### src/rtl/wb_write_port.sv
// rtl/wb_write_port.sv - writeback collector driving the single register file write port
//
// Purpose
//    Collects results from the ALU and the load unit through valid/ready
//    handshakes and queues them in a small FIFO. One result per cycle
//    retires onto W_ADDR/W_DATA/W_ENABLE. A per-register pending counter
//    lets issue logic stall on read-after-write hazards.
//
// Configuration
//    WB_RR_ARB_EN  defined   : round-robin arbitration between load and ALU
//                  undefined : fixed priority, load wins over ALU
//
// Parameters
//    DEPTH  FIFO entries, power of two, 2..16
//    CNT_W  width of each per-register pending counter
//
// Ports
//    clk          clock, all state updates on posedge
//    rst          synchronous reset, active-low
//    ALU_VALID    ALU result valid
//    ALU_ADDR     ALU destination register
//    ALU_DATA     ALU result
//    ALU_READY    ALU result accepted this cycle (combinational)
//    LD_VALID     load result valid
//    LD_ADDR      load destination register
//    LD_DATA      load data
//    LD_READY     load result accepted this cycle (combinational)
//    ISSUE_VALID  instruction with a destination issued this cycle
//    ISSUE_ADDR   destination of the issued instruction
//    ISSUE_READY  pending counter for ISSUE_ADDR not saturated (combinational)
//    PEND_MASK    bit i set while pending counter i is nonzero (registered)
//    W_ADDR       register file write address (registered)
//    W_DATA       register file write data (registered)
//    W_ENABLE     register file write strobe (registered)
//    BUSY         FIFO non-empty or W_ENABLE high (combinational)

module wb_write_port #(
   parameter int DEPTH = 4,
   parameter int CNT_W = 2
) (
   input  logic       clk,
   input  logic       rst,
   input  logic       ALU_VALID,
   input  logic [2:0] ALU_ADDR,
   input  logic [7:0] ALU_DATA,
   output logic       ALU_READY,
   input  logic       LD_VALID,
   input  logic [2:0] LD_ADDR,
   input  logic [7:0] LD_DATA,
   output logic       LD_READY,
   input  logic       ISSUE_VALID,
   input  logic [2:0] ISSUE_ADDR,
   output logic       ISSUE_READY,
   output logic [7:0] PEND_MASK,
   output logic [2:0] W_ADDR,
   output logic [7:0] W_DATA,
   output logic       W_ENABLE,
   output logic       BUSY
);

   localparam int               PTR_W   = $clog2(DEPTH);
   localparam logic [PTR_W:0]   PTR_ONE = (PTR_W+1)'(1);
   localparam logic [PTR_W:0]   FULL_N  = (PTR_W+1)'(DEPTH);
   localparam logic [CNT_W-1:0] CNT_ONE = CNT_W'(1);
   localparam logic [CNT_W-1:0] CNT_MAX = {CNT_W{1'b1}};

   // FIFO storage: entry = {addr[2:0], data[7:0]}
   logic [10:0]      fifo_mem [DEPTH];
   logic [PTR_W:0]   rd_ptr;
   logic [PTR_W:0]   wr_ptr;
   logic [PTR_W:0]   count;
   logic [10:0]      head;
   logic [10:0]      push_entry;
   logic             full;
   logic             push;
   logic             pop;
   logic             ld_fire;
   logic             alu_fire;

   // Pending scoreboard
   logic [CNT_W-1:0] cnt_q [8];
   logic [CNT_W-1:0] cnt_d [8];
   logic [7:0]       inc_vec;
   logic [7:0]       dec_vec;
   logic             issue_fire;

   // Acceptance looks at the registered count only, so a full FIFO refuses
   // new results even in a cycle where it is also retiring one.
   assign full = (count == FULL_N);

`ifdef WB_RR_ARB_EN
   // last_alu = 0 means the load unit was granted most recently (reset value).
   logic last_alu;

   // A producer is refused only when both request and it is the other's turn.
   assign LD_READY  = rst && !full && !(LD_VALID && ALU_VALID && !last_alu);
   assign ALU_READY = rst && !full && !(LD_VALID && ALU_VALID &&  last_alu);

   always_ff @(posedge clk) begin
      if (!rst) begin
         last_alu <= 1'b0;
      end else if (ld_fire) begin
         last_alu <= 1'b0;
      end else if (alu_fire) begin
         last_alu <= 1'b1;
      end
   end
`else
   assign LD_READY  = rst && !full;
   assign ALU_READY = rst && !full && !LD_VALID;
`endif

   assign ld_fire    = LD_VALID && LD_READY;
   assign alu_fire   = ALU_VALID && ALU_READY && !ld_fire;
   assign push       = ld_fire || alu_fire;
   assign push_entry = ld_fire ? {LD_ADDR, LD_DATA} : {ALU_ADDR, ALU_DATA};

   // Drain runs every cycle the FIFO holds something; the entry accepted at
   // an edge is therefore presented one edge later at the earliest.
   assign pop  = rst && (count != '0);
   assign head = fifo_mem[rd_ptr[PTR_W-1:0]];

   // Storage carries no reset: entries are discarded by clearing the pointers.
   always_ff @(posedge clk) begin
      if (push) begin
         fifo_mem[wr_ptr[PTR_W-1:0]] <= push_entry;
      end
   end

   always_ff @(posedge clk) begin
      if (!rst) begin
         rd_ptr   <= '0;
         wr_ptr   <= '0;
         count    <= '0;
         W_ENABLE <= 1'b0;
         W_ADDR   <= 3'd0;
         W_DATA   <= 8'd0;
      end else begin
         if (push) begin
            wr_ptr <= wr_ptr + PTR_ONE;
         end
         if (pop) begin
            rd_ptr <= rd_ptr + PTR_ONE;
            W_ADDR <= head[10:8];
            W_DATA <= head[7:0];
         end
         W_ENABLE <= pop;
         count    <= count + {{PTR_W{1'b0}}, push} - {{PTR_W{1'b0}}, pop};
      end
   end

   assign BUSY = (count != '0) || W_ENABLE;

   // Issue is only accepted while the destination counter has headroom.
   assign ISSUE_READY = rst && (cnt_q[ISSUE_ADDR] != CNT_MAX);
   assign issue_fire  = ISSUE_VALID && ISSUE_READY;

   assign inc_vec = issue_fire ? (8'b1 << ISSUE_ADDR) : 8'b0;
   assign dec_vec = W_ENABLE   ? (8'b1 << W_ADDR)     : 8'b0;

   // A matching issue and retirement cancel out. A lone retirement against
   // an idle counter is an issuer protocol error and the counter holds at 0.
   always_comb begin
      for (int i = 0; i < 8; i++) begin
         cnt_d[i] = cnt_q[i];
         if (inc_vec[i] && !dec_vec[i]) begin
            cnt_d[i] = cnt_q[i] + CNT_ONE;
         end else if (dec_vec[i] && !inc_vec[i] && (cnt_q[i] != '0)) begin
            cnt_d[i] = cnt_q[i] - CNT_ONE;
         end
      end
   end

   always_ff @(posedge clk) begin
      if (!rst) begin
         for (int i = 0; i < 8; i++) begin
            cnt_q[i] <= '0;
         end
         PEND_MASK <= 8'd0;
      end else begin
         for (int i = 0; i < 8; i++) begin
            cnt_q[i]     <= cnt_d[i];
            PEND_MASK[i] <= |cnt_d[i];
         end
      end
   end

endmodule
### config.mk
export PLATFORM = asap7
export DESIGN_NAME = wb_write_port
export DESIGN_NICKNAME = d
export VERILOG_FILES = /design/src/rtl/wb_write_port.sv
export SDC_FILE = /design/constraint.sdc
export NUM_CORES = 1
export LEC_CHECK = 0
export BUFFER_PORTS_ARGS = -buffer_cell BUFx4_ASAP7_75t_R
export CAP_MARGIN = 25
export CORE_MARGIN = 1
export CORE_UTILIZATION = 37
export CORNER = BC
export CTS_BUF_LIST = BUFx8_ASAP7_75t_R
export DETAILED_ROUTE_END_ITERATION = 6
export PLACE_DENSITY = 0.53
export SYNTH_ARGS = -nofsm -noshare
export SYNTH_HDL_FRONTEND = slang
export SYNTH_SLANG_ARGS = --single-unit
### constraint.sdc
# times in ps, capacitances in fF
create_clock -name clk -period 239 [get_ports clk]
set_clock_uncertainty 10 [all_clocks]
set_input_delay 23.9 -clock clk [delete_from_list [all_inputs] [get_ports clk]]
set_output_delay 23.9 -clock clk [all_outputs]
set_load 5 [all_outputs]
* After elaboration in Yosys (flattened, before gate mapping)
Memory sizes are Yosys's and may differ from the RTL's. A register that Yosys moved wholly into a read port is not among the register bits.
Cells that the tools add are included.
** Operators by class
- Add/sub/neg operators :: 20
- Eq/ne operators :: 2
- Shift-type cells :: 2
- Mux-type cells :: 31
- Bitwise gates (word level) :: 8
- Reductions and logical operators :: 71
** Operators by type and width (count)
- 2-bit two-way mux :: 24
- 1-bit logical AND :: 32
- 1-bit zero test :: 20
- 2-bit by 1-bit adder with 2-bit output, second input constant :: 8
- 8-bit two-way mux :: 2
- 2-bit nonzero test :: 8
- 2-bit OR reduction :: 8
- 1-bit by 3-bit left shift with 8-bit output, first input constant :: 2
- 2-bit by 1-bit subtractor with 2-bit output, second input constant :: 8
- 11-bit two-way mux :: 1
- 1-bit bitwise OR :: 8
- 3-bit by 1-bit adder with 3-bit output, second input constant :: 2
- 1-bit two-way mux :: 4
- 3-bit by 1-bit adder with 3-bit output :: 1
- 3-bit equality test, second input constant :: 1
- 3-bit nonzero test :: 1
- 3-bit by 1-bit subtractor with 3-bit output :: 1
- 1-bit logical OR :: 2
- 2-bit inequality test, second input constant :: 1
** Word-level totals
- Register bits :: 18
- Bits in writable memories :: 60
- Output and inout bits :: 24
- Memories :: 2
** Memory list
- fifo_mem :: words 4, bits a word 11, read ports 1, clocked after Yosys merged registers in 1, write ports 1, RTL line 68 : logic [10:0] fifo_mem [DEPTH];
- cnt_q :: words 8, bits a word 2, read ports 9, clocked after Yosys merged registers in 0, write ports 8, RTL line 81 : logic [CNT_W-1:0] cnt_q [8];

* Depth between registers and ports, before layout
Gate-level depths: netlist (run 1).
An unclocked memory read counts as a cell.
- Word-level depth :: 11
- Mapped depth :: 7
- Depth with buffers taken out :: 6

* Worst setup path before layout (run 1)
OpenSTA, ideal clock, no wires.
- Path type :: register to register
- Start :: reg count[0]
- End :: mem fifo_mem[3][6]
- Library setup time :: 15.1 ps
- Arrival time :: 172.0 ps
- Data required time :: 213.9 ps
- Setup slack :: 41.9 ps
- Cell stages (with the launch flop) :: 7
- Cell sequence :: DFFHQNx1 > NAND2x2 > OAI21x1 > OR4x1 > BUFx3 > NAND2x1 > OA21x2
** On the way
- Cells in the longest elaborated chain, start to end :: 9
- Elaborated cells between the ends (all ways) :: 12
** Ends and longest elaborated chain
- from (decl) :: RTL line 71 : logic [PTR_W:0] count;
- from (signal assigned) :: RTL line 148 : count <= count + {{PTR_W{1'b0}}, push} - {{PTR_W{1'b0}}, pop};
- 3-bit equality test * :: RTL line 89 : assign full = (count == FULL_N);
- 1-bit zero test * :: RTL line 109, 110
- 1-bit logical AND * :: RTL line 109, 110
- 1-bit logical AND, on equally long branches :: RTL line 110, 113
- 1-bit logical AND / 1-bit zero test (equally long branches) :: RTL line 114 : assign alu_fire = ALU_VALID && ALU_READY && !ld_fire;
- 1-bit logical AND :: RTL line 114
- 1-bit logical OR :: RTL line 115 : assign push = ld_fire || alu_fire;
- 1-bit two-way mux :: RTL line 125 : if (push) begin
- 1-bit two-way mux (implied by the code) :: RTL line 126 : fifo_mem[wr_ptr[PTR_W-1:0]] <= push_entry;
- to (decl) :: RTL line 68
Every way passes the cells marked *; elsewhere a longest branch is shown, timed or not.

==> results of run 1 <==
==> worst max path at each step <==
stage | startpoint | end | slack, ps | cells past startpoint
3_5_place_dp | count[0] | fifo_mem[2][4] | 30 | 6
4_1_cts | cnt_q[3][0] | ISSUE_READY | 3 | 6
3_3_place_gp | count[0] | fifo_mem[1][4] | 33 | 6
5_1_grt | cnt_q[3][0] | ISSUE_READY | 0.2 | 6
6_report | cnt_q[3][0] | ISSUE_READY | 6 | 6
2_1_floorplan | count[0] | fifo_mem[3][6] | 42 | 6
==> worst reg2reg max path: stages, from the launching register on <==
cell                  delay (ps)
DFFHQNx1_ASAP7_75t_R          50
NAND2x2_ASAP7_75t_R           12
OAI21x1_ASAP7_75t_R           24
INVx2_ASAP7_75t_R             15
NAND2x1_ASAP7_75t_R           36
AO21x1_ASAP7_75t_R            31
OA21x2_ASAP7_75t_R            20
==> stage by stage <==
stage          util (%)  setup slack, ps  power (mW)  std cells  area [sq um]
2_1_floorplan         -             41.9        1.13        545          66.4
3_3_place_gp       41.2             33.0        1.20        669          72.7
3_5_place_dp       41.2             30.1        1.20        669          72.7
4_1_cts            42.6             3.26        1.62        686          75.1
5_1_grt            42.7            0.215        1.66        688          75.3
6_report           42.7             6.23        1.61        688          75.3
==> power by group <==
| group | total, mW | leakage (nW) | switching, mW | internal, mW |
|---|---|---|---|---|
| combinational | 0.405 | 33.3 | 0.173 | 0.232 |
| sequential | 0.776 | 13.4 | 0.0731 | 0.703 |
| clock | 0.426 | 1.97 | 0.206 | 0.220 |
| total | 1.61 | 48.7 | 0.452 | 1.16 |
==> logic make-up after synthesis <==
kind of cell             share of synthesized area (%)
AO/OA/AOI/OAI                                     22.5
XOR/XNOR                                         0.483
buffers and inverters                             9.22
AND/OR/NAND/NOR                                   28.0
adder cells (fa/ha/maj)                           1.58
flip-flops                                        38.2
==> sequential cells by signal, indices dropped and copies added, names as in the netlist, 2 cells and up <==
register and flops:
W_ADDR 3, W_DATA 8, count 3, rd_ptr 2, fifo_mem 44, cnt_q 16, PEND_MASK 8, wr_ptr 2
==> area by class of cell <==
cell class	count	area, sq um
flip-flops and latches	87	25.4
clock buffers	11	1.92
clock inverters	5	0.408
multi-input cells	351	34.9
repair buffers	66	6.59
well taps	98	2.86
inverters	70	3.22
fillers	939	101
==> cell usage in the layout (no fill, tap or decap), types with 3 or more instances in the layout <==
cell                   n
AOI21x1_ASAP7_75t_R   10
AND2x2_ASAP7_75t_R    22
NOR3x1_ASAP7_75t_R     6
AO21x1_ASAP7_75t_R    21
NOR2x1_ASAP7_75t_R     9
OA211x2_ASAP7_75t_R   35
DFFHQNx1_ASAP7_75t_R  84
OR3x1_ASAP7_75t_R     28
AND3x1_ASAP7_75t_R    13
MAJx2_ASAP7_75t_R      8
AO32x1_ASAP7_75t_R     8
BUFx3_ASAP7_75t_R     11
NAND2x1_ASAP7_75t_R   92
OR4x1_ASAP7_75t_R     10
INVx2_ASAP7_75t_R      4
INVx1_ASAP7_75t_R     66
OR2x2_ASAP7_75t_R      5
DFFHQNx2_ASAP7_75t_R   3
BUFx4_ASAP7_75t_R     53
AND5x1_ASAP7_75t_R     3
BUFx8_ASAP7_75t_R     11
OA21x2_ASAP7_75t_R    46
OAI21x1_ASAP7_75t_R   18
AND4x1_ASAP7_75t_R    11
==> repair_timing <==
action	4_1_cts	5_1_grt
resized for setup	0	3
hold endpoints to repair	2	0
hold buffers	1	0
setup endpoints to repair	0	1
setup buffers	0	2
==> layer usage <==
metal	GRT usage [%]	up-vias	part of all wire, %
M3	13.3	147	50
M7	0	-	0
M5	1.71	0	2.4
M2	15.1	2460	42
M4	2.20	30	5.8
M6	0	0	0
M1	-	1911	-
==> results.txt, run 1 <==
----------------------------------------------------
[Status]
  Run status ... finished clean

[Setup path]
  Data arrival time of the critical path ... roughly 200 ps
  CP max stage cell ... DFFHQNx2_ASAP7_75t_R
  Cell type group with the largest total delay on the critical path ... flip-flops
  Reg-to-Reg Start ... count[0]
  Critical path's largest stage delay ... roughly 52 ps
  Series of cell instances along the critical path ... OR2x2 -> OAI21x1 -> NAND2x1 -> AO21x1 -> OA211x2 -> BUFx4
  Data required time of the critical path ... 205 ps
  Critical path endpoint category ... output pin
  Kind of launch point of the worst setup path ... flop
  Kind of critical path ... reg -> out
  Depth of the most critical reg-to-reg path ... 6
  CP bufs+invs ... 1
  Reg-to-reg endpoint ... fifo_mem[2][4]
  Reg-to-reg setup timing slack ... 35 ps
  Maximum fanout count along the critical path ... 6

[Synthesis]
  Number of unique standard cell types used by synthesis ... 29
  Cells after Synth ... between 500 and 600
  FFs w/ async S/R, synth ... 0%
  Combined area of all synthesized cells ... roughly 66 sq um
  Post-Synthesis Net Count ... between 500 and 600
  Mean instance size in the synthesized netlist ... 0.122 sq um
  Register bit count reported by yosys ... between 80 and 90
  Area leader, netlist ... DFFHQNx1_ASAP7_75t_R
  Share of the synthesized area in the top cell type ... 38.2%
  Most repeated cell in the gate-level netlist after synthesis ... NAND2x1_ASAP7_75t_R
  Synth warnings ... 1
  Dominant register cell in the synthesized netlist ... DFFHQNx1_ASAP7_75t_R
  Portion of the post-synthesis area used by sequential elements ... a little under two fifths
  Cells taking the most area after synthesis ... DFFHQNx1_ASAP7_75t_R (38%), NAND2x1_ASAP7_75t_R (12%), OA21x2_ASAP7_75t_R (7.1%)
  Synth top cells by count ... NAND2x1_ASAP7_75t_R (92), DFFHQNx1_ASAP7_75t_R (87), INVx1_ASAP7_75t_R (64)

[Power and ir drop]
  Worst VDD drop ... roughly 5.4 mV
  Static Leakage ... 48.7 nW
  Power density relative to cell area ... around 21000 nW/um^2

[Global route]
  GRT Resource Usage Total ... 6.66%
  Grt ovf ... 0
  Via count of the first global-routing pass ... 4339
  Wire length of the first global-routing pass ... 2070 um
  Maximum number of pins on one net before global-route repair ... 47

[CTS]
  CTS root buf ... BUFx8_ASAP7_75t_R
  Clock latency on the worst-skew pair ... ~42 ps
  Buffer depth of the longest clock path ... 2
  CTS Buf Count ... 9
  Clk pin slew, worst setup/hold paths ... about 14 ps
  Number of H-tree branching levels ... 3
  Clock tree sinks ... between 80 and 90
  CTS tree ... done

[Route]
  Wirelength, routed ... between 1000 and 1500 um
  M2 layer wirelength in the final routing ... approximately 530 um
  Vias per cell ... roughly 6.6
  Via total after detailed routing ... around 4500
  M3 Routed Length ... 629 um
  Violation count after the first detailed-routing iteration ... 86
  DR DRC count ... 0
  Count of antenna-violating nets left after detailed routing ... 0
  Drt wl/cell ... 1.84 um
  M4 Routed Length ... roughly 73 um
  Pre-Repair DR Iteration Count ... 2

[Floorplanning]
  Floorplan row count ... 49
  Starting Density ... 37.6%
  Horizontal extent of the die ... 15.4 um
  Core Region ... ~180 sq um
  Overall die area ... approximately 240 sq um
  Floorplan die height ... between 15 and 20 um
  I/O pins ... 54

[Hold path]
  Launch instance of the worst min-delay path ... ALU_ADDR[0]
  Worst Hold End ... fifo_mem[1][8]
  Cell count of the worst hold path ... 3
  Kind of path behind the tightest hold check ... in -> reg

[STA]
  Final period utilization ... a little over nine tenths
  Max-slew headroom at the worst pin ... between 70% and 80%
  Setup repair after global routing missed its margin ... no
  Final Hold Viols ... 0
  Worst hold slack across all endpoints ... ~11 ps
  Total Negative Setup Slacks ... 0 ps
  Tmin final ... about 230 ps
  Slew Viols, Final ... 0
  Achievable Freq ... 4300 MHz
  Worst Max-Slew Pin Slew ... between 70 and 80 ps
  Final number of setup-violating endpoints ... 0

[Layout]
  Nets ... about 600
  Share of post-route cells with drive strength above 1 ... 35.6%
  Area Growth Syn to Fin ... 13.4%
  Diodes inserted ... 0

[Placement]
  GP Congestion ... ~0.54
  Port bufs ... 53
  Dpl hpwl ... ~900 um

[Flow run]
  Max Cap Viol ... 0

----------------------------------------------------
Note: power is estimated with default switching activity, not from simulation.
==> run 2: changes to the inputs <==
--- a/config.mk
+++ b/config.mk
@@ -12,7 +12,6 @@
 export CORNER = BC
 export CTS_BUF_LIST = BUFx8_ASAP7_75t_R
 export DETAILED_ROUTE_END_ITERATION = 6
-export PLACE_DENSITY = 0.53
 export SYNTH_ARGS = -nofsm -noshare
 export SYNTH_HDL_FRONTEND = slang
 export SYNTH_SLANG_ARGS = --single-unit
==> run 2 against run 1 <==
  * Die area is the same
  * Critical path depth unchanged
  * Register-to-register slack lost 3 ps
  * Total power shrank 3.4%
  * Combinational power hardly changed
  * First-iteration DRC count is 1.2% higher
  * Sequential power is essentially flat
  * Cell count decreased by 0.58%
  * Hold slack worse by 2.6 ps
  * Global-route usage fell by 0.28 points
==> results.txt, run 2 (same netlist as run 1, synthesis figures left out) <==
----------------------------------------------------
[Route]
  Count of antenna-violating nets left after detailed routing ... 0 (unchanged)
  Via total after detailed routing ... 4584 (was 4548)
  M2 layer wirelength in the final routing ... 515 um (was 534 um)
  Drt wl/cell ... 1.79 um (was 1.84 um)
  Top routing layer used ... M5 (unchanged)
  Violation count after the first detailed-routing iteration ... 87 (was 86)
  DR DRC count ... 0 (unchanged)
  M4 Routed Length ... 82 um (was 73 um)
  Pre-Repair DR Iteration Count ... 4 (was 2)
  M3 Routed Length ... 595 um (was 629 um)
  Wirelength, routed ... 1230 um (was 1270 um)
  Vias per cell ... 6.70 (was 6.61)

[CTS]
  CTS tree ... done (unchanged)
  Clock tree sinks ... 87 (unchanged)
  Clock latency on the worst-skew pair ... 42 ps (about the same)
  Buffer depth of the longest clock path ... 2 (unchanged)
  Number of H-tree branching levels ... 3 (unchanged)
  Clk pin slew, worst setup/hold paths ... 13 ps (was 14 ps)
  CTS root buf ... BUFx8_ASAP7_75t_R (unchanged)
  CTS Buf Count ... 9 (unchanged)

[Flow run]
  Max Cap Viol ... 0 (unchanged)

[Setup path]
  Maximum fanout count along the critical path ... 5 (was 6)
  Reg-to-reg endpoint ... fifo_mem[3][9] (was fifo_mem[2][4])
  Data arrival time of the critical path ... 199 ps (about the same)
  Reg-to-reg setup timing slack ... 31 ps (was 35 ps)
  Data required time of the critical path ... 205 ps (about the same)
  Reg-to-Reg Start ... count[0] (unchanged)
  Series of cell instances along the critical path ... OR3x1 -> OAI21x1 -> NAND2x1 -> AO21x1 -> OA211x2 -> BUFx4 (was OR2x2 -> OAI21x1 -> NAND2x1 -> AO21x1 -> OA211x2 -> BUFx4)
  Depth of the most critical reg-to-reg path ... 6 (unchanged)
  CP max stage cell ... DFFHQNx2_ASAP7_75t_R (unchanged)
  Critical path endpoint category ... output pin (unchanged)
  Kind of critical path ... reg -> out (unchanged)
  Kind of launch point of the worst setup path ... flop (unchanged)
  Critical path's largest stage delay ... 50 ps (was 52 ps)

[Hold path]
  Launch instance of the worst min-delay path ... rst (was ALU_ADDR[0])
  Cell count of the worst hold path ... 2 (was 3)
  Worst Hold End ... wr_ptr[0] (was fifo_mem[1][8])
  Kind of path behind the tightest hold check ... in -> reg (unchanged)

[Floorplanning]
  Floorplan die height ... 15.4 um (unchanged)
  I/O pins ... 54 (unchanged)
  Overall die area ... 237 sq um (unchanged)
  Floorplan row count ... 49 (unchanged)
  Core Region ... 176 sq um (unchanged)
  Horizontal extent of the die ... 15.4 um (unchanged)
  Starting Density ... 37.6% (unchanged)

[Power and ir drop]
  Static Leakage ... 48.1 nW (was 48.7 nW)
  Power density relative to cell area ... 20800 nW/um^2 (was 21300 nW/um^2)
  Power consumption ... 1.55 mW (was 1.61 mW)
  Worst VDD drop ... 4.97 mV (was 5.41 mV)

[Layout]
  Diodes inserted ... 0 (unchanged)
  Leading cell type in the layout, fill and taps excluded ... NAND2x1_ASAP7_75t_R (unchanged)
  Share of post-route cells with drive strength above 1 ... 35.5% (was 35.6%)
  Highest-count cells in the layout ignoring fill and taps ... NAND2x1_ASAP7_75t_R (92), DFFHQNx1_ASAP7_75t_R (83), INVx1_ASAP7_75t_R (65), BUFx4_ASAP7_75t_R (53), OA21x2_ASAP7_75t_R (46) (was NAND2x1_ASAP7_75t_R (92), DFFHQNx1_ASAP7_75t_R (84), INVx1_ASAP7_75t_R (66), BUFx4_ASAP7_75t_R (53), OA21x2_ASAP7_75t_R (46))
  Number of standard cells in the final layout excluding fillers ... 684 (was 688)
  Nets ... 613 (was 615)
  Flip-flop count of the largest register after layout ... 44 (unchanged)
  Post-Layout Inst Area ... 74.8 sq um (was 75.3 sq um)
  Area Growth Syn to Fin ... 12.6% (was 13.4%)

[Global route]
  Wire length of the first global-routing pass ... 2010 um (was 2070 um)
  Via count of the first global-routing pass ... 4263 (was 4339)
  Maximum number of pins on one net before global-route repair ... 47 (unchanged)
  Grt ovf ... 0 (unchanged)
  GRT Resource Usage Total ... 6.38% (was 6.66%)

[STA]
  Final Hold Viols ... 0 (unchanged)
  Worst Max-Slew Pin Slew ... 68.9 ps (was 71.0 ps)
  Final period utilization ... 97.4% (about the same)
  Slew Viols, Final ... 0 (unchanged)
  Worst hold slack across all endpoints ... 8.03 ps (was 10.7 ps)
  Max-slew headroom at the worst pin ... 78.5% (was 77.8%)
  Final number of setup-violating endpoints ... 0 (unchanged)
  Total Negative Setup Slacks ... 0 ps (unchanged)
  Achievable Freq ... 4290 MHz (was 4300 MHz)
  Tmin final ... 233 ps (about the same)
  Setup repair after global routing missed its margin ... no (unchanged)

[Placement]
  Dpl hpwl ... 865 um (was 893 um)
  GP Congestion ... 0.548 (was 0.543)
  Total instance count after detailed placement ... 668 (was 669)
  Dpl cell area ... 72.6 sq um (was 72.7 sq um)
  Port bufs ... 53 (unchanged)

[Status]
  Run status ... finished clean (unchanged)

----------------------------------------------------
[run 2: cell types whose count changed in the layout (fill, tap and decap cells not counted), sizes merged]
cell,previous run,this run
BUF,77,73
[run 2: how the worst max path moves through the flow]
stage                     start        endpoint  slack (ps)  cells after the start
finish              cnt_q[0][0]     ISSUE_READY           6                      6
global route        cnt_q[6][0]     ISSUE_READY         0.4                      5
CTS                 cnt_q[3][0]     ISSUE_READY           5                      6
detailed placement          rst     cnt_q[2][0]          28                      6
global placement            rst     cnt_q[2][0]          29                      6
floorplan              count[0]  fifo_mem[3][6]          42                      6
[run 2: stage by stage]
step | util, % | setup WS, ps
global route | 42.4 | 0.404
detailed placement | 41.2 | 27.6
finish | 42.4 | 6.16
CTS | 42.2 | 4.57
global placement | 41.2 | 29.3
floorplan | - | 41.9
[run 2: critical path: cells and delay by family (launching register included)]
kind                   cells  cell delay (ps)
AND/OR/NAND/NOR            2               34
buffers and inverters      1               22
flip-flops                 1               50
AO/OA/AOI/OAI              3               49
[run 2: final cells by class]
type,instances,area (sq um)
clock buffer,9,1.57
clock inverter,5,0.335
fill,867,102
inverter,70,3.22
multi-input combinational,351,34.9
sequential,87,25.4
tap,98,2.86
timing repair buffer,64,6.43
[run 2: report_power, final]
part / leakage, nW / switching [mW] / internal [mW] / total, mW
Clock: 1.58 / 0.192 / 0.179 / 0.372
Combinational: 33.1 / 0.172 / 0.232 / 0.405
Sequential: 13.4 / 0.0721 / 0.704 / 0.776
Total: 48.1 / 0.437 / 1.12 / 1.55
[run 2: layer usage]
metal | track usage (%) | up-vias
M1 | - | 1905
M2 | 14.4 | 2453
M3 | 12.7 | 188
M4 | 2.45 | 38
M5 | 1.39 | 0
M6 | 0 | 0
M7 | 0 | -
[run 2: repair_timing]
action / CTS / global route
hold buffers: 0 / 0
resized for setup: 0 / 4
endpoints found under the setup margin: 0 / 1
setup buffers: 0 / 2
==> run 3: changes to the inputs <==
--- a/config.mk
+++ b/config.mk
@@ -5,13 +5,13 @@
 export SDC_FILE = /design/constraint.sdc
 export NUM_CORES = 1
 export LEC_CHECK = 0
-export BUFFER_PORTS_ARGS = -buffer_cell BUFx4_ASAP7_75t_R
 export CAP_MARGIN = 25
 export CORE_MARGIN = 1
 export CORE_UTILIZATION = 37
 export CORNER = BC
 export CTS_BUF_LIST = BUFx8_ASAP7_75t_R
 export DETAILED_ROUTE_END_ITERATION = 6
+export DONT_BUFFER_PORTS = 1
 export SYNTH_ARGS = -nofsm -noshare
 export SYNTH_HDL_FRONTEND = slang
 export SYNTH_SLANG_ARGS = --single-unit
==> constraint.sdc (replaced) <==
# times in ps, capacitances in fF
create_clock -name clk -period 220 [get_ports clk]
set_clock_uncertainty 10 [all_clocks]
set_input_delay 22 -clock clk [delete_from_list [all_inputs] [get_ports clk]]
set_output_delay 22 -clock clk [all_outputs]
set_load 5 [all_outputs]
==> run 3 against run 2 <==
  * First-iteration DRC count rose by 33%
  * Sequential power is 8.5% higher
  * Total power is 10% higher
  * Critical endpoint unchanged
  * Largest power group unchanged
  * Highest routed layer unchanged
==> results.txt, run 3 (same netlist as run 1, synthesis figures left out) <==
----------------------------------------------------
[Power and ir drop]
  Internal power component ... 1.21 mW (was 1.12 mW)
  Sw frac ... 28.9% (was 28.1%)
  Clock share of power ... 26.7% (was 24.0%)
  Static Leakage ... 47.5 nW (was 48.1 nW)
  Sequential share of power ... 49.3% (was 50.0%)
  Relative contribution of combinational cells to total power ... 24.0% (was 26.1%)
  Switching power total ... 0.494 mW (was 0.437 mW)
  Power density relative to cell area ... 23600 nW/um^2 (was 20800 nW/um^2)
  Worst VDD drop ... 5.49 mV (was 4.97 mV)

[CTS]
  Clock latency on the worst-skew pair ... 43 ps (was 42 ps)
  CTS tree ... done (unchanged)
  Clock tree sinks ... 87 (unchanged)
  Number of H-tree branching levels ... 3 (unchanged)
  CTS root buf ... BUFx8_ASAP7_75t_R (unchanged)
  Clk pin slew, worst setup/hold paths ... 15 ps (was 13 ps)
  Buffer depth of the longest clock path ... 2 (unchanged)
  CTS Buf Count ... 9 (unchanged)

[Global route]
  GRT Resource Usage Total ... 6.54% (was 6.38%)
  Grt ovf ... 0 (unchanged)
  Via count of the first global-routing pass ... 4198 (was 4263)
  Busiest grt layer ... M2 (unchanged)
  Wire length of the first global-routing pass ... 2010 um (about the same)
  Maximum number of pins on one net before global-route repair ... 47 (unchanged)
  M3 GRT Util ... 13.4% (was 12.7%)
  Routing usage on M2 ... 14.0% (was 14.4%)
  M4 global-route usage ... 2.80% (was 2.45%)

[Route]
  Drt wl/cell ... 1.92 um (was 1.79 um)
  DR DRC count ... 0 (unchanged)
  Vias per cell ... 6.72 (was 6.70)
  M4 Routed Length ... 86 um (was 82 um)
  Count of antenna-violating nets left after detailed routing ... 0 (unchanged)
  Violation count after the first detailed-routing iteration ... 116 (was 87)
  M2 layer wirelength in the final routing ... 510 um (was 515 um)
  Wirelength, routed ... 1270 um (was 1230 um)
  Pre-Repair DR Iteration Count ... 3 (was 4)
  M3 Routed Length ... 639 um (was 595 um)
  Via total after detailed routing ... 4465 (was 4584)

[Placement]
  Worst slack at placement ... 16.5 ps (was 27.6 ps)
  Port bufs ... 0 (was 53)
  GP Congestion ... 0.574 (was 0.548)
  Dpl hpwl ... 868 um (was 865 um)

[STA]
  Setup repair after global routing missed its margin ... no (unchanged)
  Final Hold Viols ... 0 (unchanged)
  Achievable Freq ... roughly 4600 MHz
  Final number of setup-violating endpoints ... 0 (unchanged)
  Final period utilization ... between 90% and 100%
  Max-slew headroom at the worst pin ... 65.4% (was 78.5%)
  Worst Max-Slew Pin Slew ... 111 ps (was 68.9 ps)
  Total Negative Setup Slacks ... 0 ps (unchanged)
  Tmin final ... around 220 ps
  Least setup slack across all paths after layout ... 3.59 ps (was 6.16 ps)
  Slew Viols, Final ... 0 (unchanged)

[Hold path]
  Kind of path behind the tightest hold check ... in -> reg (unchanged)

[Floorplanning]
  Horizontal extent of the die ... 15.4 um (unchanged)
  Starting Density ... 37.6% (unchanged)
  Core Region ... 176 sq um (unchanged)
  Floorplan die height ... 15.4 um (unchanged)
  Overall die area ... 237 sq um (unchanged)
  Floorplan row count ... 49 (unchanged)
  I/O pins ... 54 (unchanged)

[Setup path]
  Maximum fanout count along the critical path ... 4 (was 5)
  Kind of critical path ... reg -> out (unchanged)
  Critical path endpoint category ... output pin (unchanged)
  Data required time of the critical path ... 188 ps (was 205 ps)
  Data arrival time of the critical path ... 184 ps (was 199 ps)
  Kind of launch point of the worst setup path ... flop (unchanged)

[Layout]
  Area Growth Syn to Fin ... 9.11% (was 12.6%)
  Flip-flop count of the largest register after layout ... 44 (unchanged)
  Share of post-route cells with drive strength above 1 ... 34.1% (was 35.5%)
  Highest-count cells in the layout ignoring fill and taps ... NAND2x1_ASAP7_75t_R (92), DFFHQNx1_ASAP7_75t_R (79), INVx1_ASAP7_75t_R (64), OA21x2_ASAP7_75t_R (46), OA211x2_ASAP7_75t_R (35) (was NAND2x1_ASAP7_75t_R (92), DFFHQNx1_ASAP7_75t_R (83), INVx1_ASAP7_75t_R (65), BUFx4_ASAP7_75t_R (53), OA21x2_ASAP7_75t_R (46))
  Diodes inserted ... 0 (unchanged)
  Leading cell type in the layout, fill and taps excluded ... NAND2x1_ASAP7_75t_R (unchanged)
  Nets ... 591 (was 613)

[Status]
  Run status ... finished clean (unchanged)

[Flow run]
  Max Cap Viol ... 0 (unchanged)

----------------------------------------------------
==> run 3: cell count changes in the layout (fill, tap and decap cells not counted), moves of 2 or more <==
cell | previous run | this run
BUFx3_ASAP7_75t_R | 10 | 23
DFFHQNx2_ASAP7_75t_R | 4 | 8
BUFx6f_ASAP7_75t_R | 1 | 4
INVx5_ASAP7_75t_R | 0 | 2
BUFx2_ASAP7_75t_R | 0 | 15
INVx4_ASAP7_75t_R | 1 | 3
DFFHQNx1_ASAP7_75t_R | 83 | 79
BUFx4_ASAP7_75t_R | 53 | 0
==> run 3: final timing paths <==
check / cells past startpoint / from / slack [ps] / endpoint
setup / recovery: 5 / cnt_q[0][1] / 4 / ISSUE_READY
hold / removal: 3 / LD_DATA[4] / 2 / fifo_mem[1][4]
setup reg to reg: 6 / count[0] / 22 / fifo_mem[3][9]
hold reg to reg: 1 / cnt_q[7][1] / 32 / PEND_MASK[7]
==> run 3: timing repair <==
action | CTS | global route
hold endpoints to repair | 80 | 0
hold buffers | 15 | 0
endpoints found under the setup margin | 0 | 1
gates resized for setup | 0 | 8
setup buffers | 0 | 12
==> run 3: power by group through the flow <==
stage                     Sequential (mW)  Combinational [mW]  Clock [mW]
after floorplan                     0.854               0.379           0
after global placement              0.861               0.394           0
after detailed placement            0.862               0.397           0
after CTS                           0.843               0.410       0.462
after global routing                0.848               0.431       0.477
final                               0.842               0.410       0.456
==> run 3: final cells by class <==
| class | count | area, sq um |
|---|---|---|
| clock buffer | 10 | 1.75 |
| tap | 98 | 2.86 |
| inverter | 70 | 3.22 |
| timing repair buffer | 42 | 3.69 |
| fill | 881 | 104 |
| sequential | 87 | 25.5 |
| multi-input combinational | 351 | 34.9 |
| clock inverter | 6 | 0.539 |
==> run 3: worst max-delay path: stages (launching register included) <==
cell and delay (ps):
DFFHQNx1_ASAP7_75t_R 49, OR3x1_ASAP7_75t_R 27, OAI21x1_ASAP7_75t_R 10, NAND2x1_ASAP7_75t_R 8, AO21x1_ASAP7_75t_R 15, OA211x2_ASAP7_75t_R 32
==> run 3: metal layers <==
| layer | vias to the layer above | share of wire (%) |
|---|---|---|
| M7 | - | 0 |
| M1 | 1863 | - |
| M6 | 0 | 0 |
| M5 | 0 | 2.8 |
| M2 | 2396 | 40 |
| M4 | 32 | 6.8 |
| M3 | 174 | 50 |
==> run 3: metrics by stage <==
stage	power, mW	utilization, %	hold slack (ps)	area, sq um	instances
4_1_cts	1.71	40.4	2.14	71.3	652
2_1_floorplan	1.23	-	30.7	66.4	545
3_3_place_gp	1.26	38.5	17.1	67.9	621
5_1_grt	1.76	41.1	2.06	72.5	664
6_report	1.71	41.1	2.48	72.5	664
3_5_place_dp	1.26	38.5	15.7	67.9	621
